[src/rtl/pe_row_sequencer.sv]
// Row engine for the PE feed: runs PASSES sparse serial x parallel MAC passes per row, then flushes one lane-wise psum vector.
// Optional build macro PE_PSUM_SAT_EN: saturating accumulation instead of two's-complement wrap.
module pe_row_sequencer #(
  parameter int DATA_WIDTH     = 8,
  parameter int PAR_LANES      = 9,
  parameter int PSUM_WIDTH     = 24,
  parameter int IDX_WIDTH      = 4,
  parameter int PASSES         = 3,
  parameter int ROWS_PER_FRAME = 16
) (
  input  logic                            clk,
  input  logic                            reset,
  input  logic                            mode,
  input  logic                            en,
  input  logic [DATA_WIDTH-1:0]           serial_in,
  input  logic [PAR_LANES*DATA_WIDTH-1:0] parallel_in,
  input  logic [IDX_WIDTH-1:0]            row_val_num,
  input  logic                            zero_flag,
  output logic [IDX_WIDTH-1:0]            cnt,
  output logic                            row_finish_done_0,
  output logic                            row_cal_done,
  output logic                            row_finish_done_1,
  output logic [PAR_LANES*PSUM_WIDTH-1:0] psum_out,
  output logic                            psum_valid,
  output logic                            busy
);

  localparam int PROD_W = 2 * DATA_WIDTH;
  localparam int PC_W   = (PASSES > 1) ? $clog2(PASSES) : 1;
  localparam int RC_W   = (ROWS_PER_FRAME > 1) ? $clog2(ROWS_PER_FRAME) : 1;
  localparam logic [PC_W-1:0] LAST_PASS = PC_W'(PASSES - 1);
  localparam logic [RC_W-1:0] LAST_ROW  = RC_W'(ROWS_PER_FRAME - 1);

  typedef enum logic [1:0] {S_IDLE, S_ARM, S_MAC, S_FLUSH} state_t;

  state_t                         r_state;
  state_t                         w_state_nxt;
  logic [IDX_WIDTH-1:0]           r_cnt;
  logic [PC_W-1:0]                r_pass;
  logic [RC_W-1:0]                r_row;
  logic signed [PSUM_WIDTH-1:0]   r_acc     [PAR_LANES];
  logic signed [PSUM_WIDTH-1:0]   w_acc_nxt [PAR_LANES];
  logic [PAR_LANES*PSUM_WIDTH-1:0] r_psum_out;
  logic                           r_psum_valid;
  logic                           w_pass_end;
  logic                           w_row_done;
  logic                           w_frame_done;

  // Operand order follows mode (weight first); the product itself is identical either way.
  function automatic logic signed [PROD_W-1:0] mul_op(
    input logic                         sel,
    input logic signed [DATA_WIDTH-1:0] s,
    input logic signed [DATA_WIDTH-1:0] p
  );
    logic signed [PROD_W-1:0] a;
    logic signed [PROD_W-1:0] b;
    a = PROD_W'(s);
    b = PROD_W'(p);
    return sel ? (a * b) : (b * a);
  endfunction

  function automatic logic signed [PSUM_WIDTH-1:0] acc_add(
    input logic signed [PSUM_WIDTH-1:0] a,
    input logic signed [PROD_W-1:0]     p
  );
`ifdef PE_PSUM_SAT_EN
    logic signed [PSUM_WIDTH:0] s;
    s = (PSUM_WIDTH+1)'(a) + (PSUM_WIDTH+1)'(p);
    if (s[PSUM_WIDTH] != s[PSUM_WIDTH-1])
      return s[PSUM_WIDTH] ? {1'b1, {(PSUM_WIDTH-1){1'b0}}} : {1'b0, {(PSUM_WIDTH-1){1'b1}}};
    return s[PSUM_WIDTH-1:0];
`else
    return a + PSUM_WIDTH'(p);
`endif
  endfunction

  always_ff @(posedge clk) begin
    if (reset) r_state <= S_IDLE;
    else       r_state <= w_state_nxt;
  end

  always_comb begin
    w_state_nxt  = r_state;
    w_pass_end   = (r_state == S_MAC) && (zero_flag || (r_cnt == row_val_num));
    w_row_done   = w_pass_end && (r_pass == LAST_PASS);
    w_frame_done = w_row_done && (r_row == LAST_ROW);
    case (r_state)
      S_IDLE:  if (en) w_state_nxt = S_ARM;
      S_ARM:   w_state_nxt = S_MAC;
      S_MAC:   if (w_row_done) w_state_nxt = S_FLUSH;
      S_FLUSH: w_state_nxt = (r_row == LAST_ROW) ? S_IDLE : S_ARM;
      default: w_state_nxt = S_IDLE;
    endcase
  end

  always_comb begin
    for (int k = 0; k < PAR_LANES; k++) begin
      w_acc_nxt[k] = r_acc[k];
      if ((r_state == S_MAC) && !zero_flag)
        w_acc_nxt[k] = acc_add(r_acc[k],
                               mul_op(mode, serial_in, parallel_in[k*DATA_WIDTH +: DATA_WIDTH]));
    end
  end

  // psum_out captures the final sums on the row-done cycle so it is presented during FLUSH.
  always_ff @(posedge clk) begin
    if (reset) begin
      r_cnt        <= '0;
      r_pass       <= '0;
      r_row        <= '0;
      r_psum_out   <= '0;
      r_psum_valid <= 1'b0;
      for (int k = 0; k < PAR_LANES; k++) r_acc[k] <= '0;
    end else begin
      r_psum_valid <= w_row_done;
      if (r_state == S_MAC) r_cnt <= w_pass_end ? '0 : r_cnt + 1'b1;
      else                  r_cnt <= '0;
      if (w_pass_end) r_pass <= w_row_done ? '0 : r_pass + 1'b1;
      if (r_state == S_FLUSH) r_row <= (r_row == LAST_ROW) ? '0 : r_row + 1'b1;
      for (int k = 0; k < PAR_LANES; k++) begin
        r_acc[k] <= (r_state == S_FLUSH) ? '0 : w_acc_nxt[k];
        if (w_row_done) r_psum_out[k*PSUM_WIDTH +: PSUM_WIDTH] <= w_acc_nxt[k];
      end
    end
  end

  assign cnt               = r_cnt;
  assign row_finish_done_0 = w_pass_end;
  assign row_cal_done      = w_row_done;
  assign row_finish_done_1 = w_frame_done;
  assign psum_out          = r_psum_out;
  assign psum_valid        = r_psum_valid;
  assign busy              = (r_state != S_IDLE);

endmodule

[config.mk]
export PLATFORM = ihp-sg13g2
export DESIGN_NAME = pe_row_sequencer
export DESIGN_NICKNAME = d
export VERILOG_FILES = /design/src/rtl/pe_row_sequencer.sv
export SDC_FILE = /design/constraint.sdc
export NUM_CORES = 2
export LEC_CHECK = 0
export BUFFER_PORTS_ARGS = -buffer_cell sg13g2_buf_2
export CORE_MARGIN = 20
export CORE_UTILIZATION = 40
export CTS_CLUSTER_SIZE = 5
export DETAILED_ROUTE_END_ITERATION = 10
export HOLD_SLACK_MARGIN = 0.06
export PLACE_DENSITY_LB_ADDON = 0.12
export SETUP_SLACK_MARGIN = 0.3
export SLEW_MARGIN = 0
export SYNTH_ARGS = -nofsm -noshare
export SYNTH_HDL_FRONTEND = slang
export SYNTH_SLANG_ARGS = --single-unit
[constraint.sdc]
create_clock -name clk -period 8.58 [get_ports clk]
set_input_delay 0.858 -clock clk [delete_from_list [all_inputs] [get_ports clk]]
set_output_delay 0.858 -clock clk [all_outputs]
set_load 0.01 [all_outputs]
== Word-level counts from Yosys, hierarchy flattened ==
Memories as Yosys holds them, arrays and structs flattened.
Cells that the tools add are included.
Cells by class
  reductions and logical operators: 10
  multiply operators: 9
  bitwise logic cells: 10
  equality and inequality tests: 8
  add/sub/neg operators: 12
  multiplexer cells: 36
Operator list (count)
  $mux W24: 27
  $add A24 B16 Y24: 9
  $mul A8 B8 Y16: 9
  $or A1 B1 Y1: 9
  $add A4 B1 Y4 const B: 2
  $pmux W2 S4: 1
  $eq A2 B2 Y1 const B: 3
  $mux W2: 3
  $eq A4 B4 Y1: 1
  $eq A4 B4 Y1 const B: 1
  $logic_and A1 B1 Y1: 4
  $mux W1: 4
  $mux W4: 1
  $ne A2 B2 Y1 const B: 2
  $reduce_or A3 Y1: 1
  $add A2 B1 Y2 const B: 1
  $eq A2 B1 Y1 const B: 1
  $logic_not A2 Y1: 1
  $reduce_and A2 Y1: 1
  $reduce_bool A2 Y1: 1
  $logic_not A1 Y1: 1
  $logic_or A1 B1 Y1: 1
  $not A1 Y1: 1
Storage, ports and cells
  input bits: 89
  register bits: 229
  output and inout bits: 225
  memories kept: 1
  memory bits (writable): 216
  word-level logic and storage cells: 92
Memory list
  r_acc: words 9, width 24, rd ports 9, clocked after memory_dff 0, wr ports 9, line 41  | logic signed [PSUM_WIDTH-1:0] r_acc [PAR_LANES];

== Logic depth before layout (Yosys ltp) ==
  depth in word-level cells: 6
  depth in mapped cells: 36
  depth with buffers taken out: 25

== Worst setup path before layout ==
No wires, ideal clock.
  path kind: input port to flip-flop
  start point: in serial_in[2]
  end point: reg r_psum_out[215] (netlist: psum_out[215])
  cell stages on the path: 32
  data arrival time: 4.130 ns
  setup slack: 4.323 ns
  path through: buf_16 -> buf_16 -> xor2_1 -> xor2_1 -> buf_4 -> nand2_1 -> buf_2 -> or3_1 -> and4_1 -> or3_1 -> buf_1 -> a21o_1 -> and3_1 -> nor3_2 -> buf_4 -> xor2_1 -> nand3b_1 -> a221oi_1 -> nand3_1 -> nand2_2 -> buf_8 -> o21ai_1 -> a221oi_1 -> a21oi_2 -> a21oi_2 -> o21ai_1 -> a21oi_2 -> o21ai_1 -> xnor2_1 -> or3_1 -> a21o_1 -> a21oi_1
Between the ends
  longest elaborated chain between the ends: 3
Ends and longest elaborated chain
  start: declaration: line 15  | input logic [DATA_WIDTH-1:0] serial_in,
  $mul A8 B8 Y16: line 59  | return sel ? (a * b) : (b * a);
  $add A24 B16 Y24: line 73  | return a + PSUM_WIDTH'(p);
  $mux W24: line 99  | if ((r_state == S_MAC) && !zero_flag)
  end signal: indexed assignment: line 122  | if (w_row_done) r_psum_out[k*PSUM_WIDTH +: PSUM_WIDTH] <= w_acc_nxt[k];
  end: declaration: line 43  | logic [PAR_LANES*PSUM_WIDTH-1:0] r_psum_out;
Every way passes these cells.
A chain may end at the register's enable or synchronous reset.

== Final worst setup path ==
  start point: in serial_in[1]
  end point: reg r_psum_out[70] (netlist: psum_out[70])
The elaborated chain is that of the path after synthesis.

==> results.sh <==
export IMPL_setup_tns_final_ns=0
export IMPL_avgViaCountPerCell=6.171
export IMPL_die_h_um=594.3
export IMPL_clk_pin_slew_ns=0.02
export IMPL_htreeDepth=4
export IMPL_synthFlopType="dfrbpq_1"
export IMPL_violations="max-fanout violations"
export IMPL_worst_pin_slew_ns=1.086
export IMPL_die_w_um=594.3
export IMPL_tritoncts="done"
export IMPL_drtIter0Drc=3526
export IMPL_setup_worst_path_end_class="flip-flop"
export IMPL_cts_setup_buffers=0
export IMPL_ys_seq_area_share_pct=17.74
export IMPL_cp_start_kind="primary input"
export IMPL_hold_violations=0
export IMPL_clkPwrFrac_pct=23.1
export IMPL_num_rows=145
export IMPL_antenna_found_initial=3
export IMPL_vias=66570
export IMPL_gp_congestion=0.4933
export IMPL_period_minus_slack_ns=6.138
export IMPL_avgSynthCellArea_um2=11.54
export IMPL_numCtsBuffers=106
export IMPL_cp_required_ns=8.83
export IMPL_nFillCells=19940
export IMPL_wl_per_cell_um=27.43
export IMPL_grt_overflow=0
export IMPL_tap_cells=0
export IMPL_multi_input_area_um2=85280
export IMPL_cp_slowest_stage_delay_ns=0.33
export IMPL_gr_usage_all_layers_pct=10.50
export IMPL_cts_root_buffer="buf_16"
export IMPL_synth_area_um2=122900
export IMPL_io_pins=314
export IMPL_port_buffer_count=312
export IMPL_ctsHoldBuffers=0
export IMPL_clkSinkCount=445
export IMPL_drt_wl_total_um=295900
export IMPL_drive_gt1_share_pct=4.885
export IMPL_drt_pre_antenna_iters=5
export IMPL_swShare_pct=38.34
export IMPL_yosys_warnings=2
export IMPL_stdcell_count=10790
export IMPL_p_sw_uw=4641
export IMPL_skew_ns=0.02340
export IMPL_internal_power_uw=7451
export IMPL_grt_pass1_vias=63950
export IMPL_drv_fanout=1
export IMPL_path_max_fanout=8
export IMPL_rsz0062_at_grt="false"
export IMPL_peakVddDrop_uv=4217
export IMPL_dp_hpwl_um=242700
export IMPL_grt_max_degree=17
export IMPL_regArea_um2=21800
export IMPL_cp_top_family="buffers and inverters"
export IMPL_pwr_share_comb_pct=51.7
export IMPL_clk_latency_ns=0.38
export IMPL_critical_path_class="in -> reg"
export IMPL_min_path_type="reg -> reg"
export IMPL_cp_slowest_cell="a221oi_1"
export IMPL_detail_route_antenna_nets=0
export IMPL_setup_ws_ns=2.442
export IMPL_finalMaxSlewViolations=0
export IMPL_path_buf_inv=11
export IMPL_seq_power_share_pct=25.2
export IMPL_fin_crit_sh_pct=71.53
export IMPL_netlist_instances=10650
export IMPL_cp_arrival_ns=6.39
export IMPL_pre_cts_ws_ns=2.081
export IMPL_maxCapViolCount=0
export IMPL_antennaDiodeCount=0
export IMPL_drc_errors=0
export IMPL_nets=10870
export IMPL_power_density_nw_per_um2=96.89
export IMPL_clk_path_buf_depth=3
export IMPL_fmax_ghz=0.1629
export IMPL_initial_utilization_pct=40.48
export IMPL_slew_headroom_pct=56.67
export IMPL_crit_path_frequent_cell="buf_1"
export IMPL_dp_cells=10680
export IMPL_grt_first_pass_wirelength_um=446200
export IMPL_die_area_um2=353200
export IMPL_ys_ff_latch=445
export IMPL_area_growth_pct=1.641
export IMPL_outcome="complete, but fails checks"
export IMPL_p_leak_uw=11.60
export IMPL_setup_violations_final=0
export IMPL_core_um2=303600
export IMPL_cts_resized=0
export IMPL_ys_types=44
==> registers in the layout, indices dropped and copies added (netlist names) <==
name,cells
psum_out,216
r_acc,216
cnt,4
r_row,4
r_pass,2
r_state,2
psum_valid,1
==> worst register-to-register path, stage by stage (launching register included) <==
cell,delay [ns]
dfrbpq_1,0.22
a21oi_1,0.13
o21ai_1,0.10
a221oi_1,0.19
xnor2_1,0.26
nor2_1,0.19
nor4_1,0.18
a221oi_1,0.07
o21ai_1,0.15
o21ai_1,0.14
a21o_1,0.16
a22oi_1,0.11
o21ai_1,0.11
a22oi_1,0.25
nor4_2,0.11
o21ai_1,0.24
a21oi_1,0.14
o21ai_1,0.23
a21oi_2,0.13
o21ai_1,0.20
a21oi_2,0.12
o21ai_1,0.15
xnor2_1,0.33
nor2_2,0.19
xnor2_1,0.15
a21oi_1,0.08
==> power groups by stage <==
| stage | Sequential [uW] | Combinational [uW] | Clock [uW] |
|---|---|---|---|
| finish | 3050 | 6260 | 2790 |
| global route | 3070 | 6950 | 2930 |
| CTS | 3050 | 6250 | 2820 |
| detailed placement | 3080 | 6200 | 0 |
| global placement | 3070 | 6110 | 0 |
| floorplan | 2980 | 5550 | 0 |
==> logic make-up after synthesis <==
| logic type | synth area share [%] |
|---|---|
| mux | 1.478 |
| xor+xnor | 19.56 |
| simple gates | 27.85 |
| compound gates | 20.50 |
| other cells | 0.005905 |
| buf+inv | 12.87 |
| flops | 17.74 |
==> cell usage after synthesis (34+ instances only) <==
library cell  instances  area share (%)
buf_2               216             1.6
buf_1               997             5.9
nand3b_1             36            0.37
dfrbpq_1            445              18
nor2_1             1023             6.0
and3_1               40            0.41
nand2b_1            229             1.7
buf_16               34             1.3
o21ai_1            1188             8.8
a21o_1              170             1.8
nand3_1             267             2.0
xor2_1              362             4.3
mux2_1               98             1.4
or3_1                46            0.48
buf_8                96             1.8
and2_1              366             2.7
a221oi_1            104             1.2
buf_4                87             1.0
a22oi_1             198             1.7
inv_1               282             1.2
xnor2_1            1294              15
nand4_1              91            0.81
or2_1               173             1.3
a21oi_1             885             6.5
nor3_1              194             1.4
a21oi_2              34            0.40
nor2b_1             149             1.1
nand2_1            1427             8.4
==> final cells by class <==
type,instances,share of cell area (%)
sequential,445,17.45
clock buffer,113,4.103
multi-input combinational,8486,68.27
inverter,284,1.243
tie,445,2.585
timing repair buffer,1015,6.351
==> final timing paths <==
path	start	to	slack, ns	cells after the start
worst max register to register	r_acc[0][97]$_SDFF_PP0_	psum_out[119]$_SDFFE_PP0P_	4.13	25
worst min register to register	psum_out[94]$_SDFFE_PP0P_	psum_out[94]$_SDFFE_PP0P_	0.29	2
worst max-delay path	serial_in[1]	psum_out[70]$_SDFFE_PP0P_	2.44	36
worst min-delay path	psum_out[94]$_SDFFE_PP0P_	psum_out[94]$_SDFFE_PP0P_	0.29	2
==> cells in the final DEF (no fill, tap or decap), drive strengths merged, types with 46 or more instances in the layout <==
cell	instances
nand2	1455
xnor2	1294
o21ai	1188
buf	1128
nor2	1030
a21oi	919
dfrbpq	445
tiehi	445
and2	367
xor2	362
inv	284
nand3	267
nand2b	230
nor3	202
a22oi	198
a21o	175
or2	173
nor2b	151
a221oi	104
mux2	98
nand4	91
or3	46
==> per-layer routing <==
layer | global-route usage, % | wire, um | up-vias
Metal5 | 0 | 120 | -
Metal4 | 0.2708 | 10840 | 15
Metal3 | 16.74 | 128400 | 1555
Metal2 | 25.86 | 156500 | 30290
Metal1 | - | - | 34710
==> through the flow <==
| step | total power, uW | util (%) | area (um2) | hold WS (ns) |
|---|---|---|---|---|
| after global routing | 12940 | 41.15 | 124900 | 0.3092 |
| after floorplan | 8528 | - | 126100 | 0.2888 |
| final | 12100 | 41.15 | 124900 | 0.2892 |
| after detailed placement | 9275 | 39.46 | 119800 | 0.2859 |
| after global placement | 9183 | 39.46 | 119800 | 0.2820 |
| after CTS | 12120 | 41.15 | 124900 | 0.2933 |
Power figures use the tool's default switching activity.
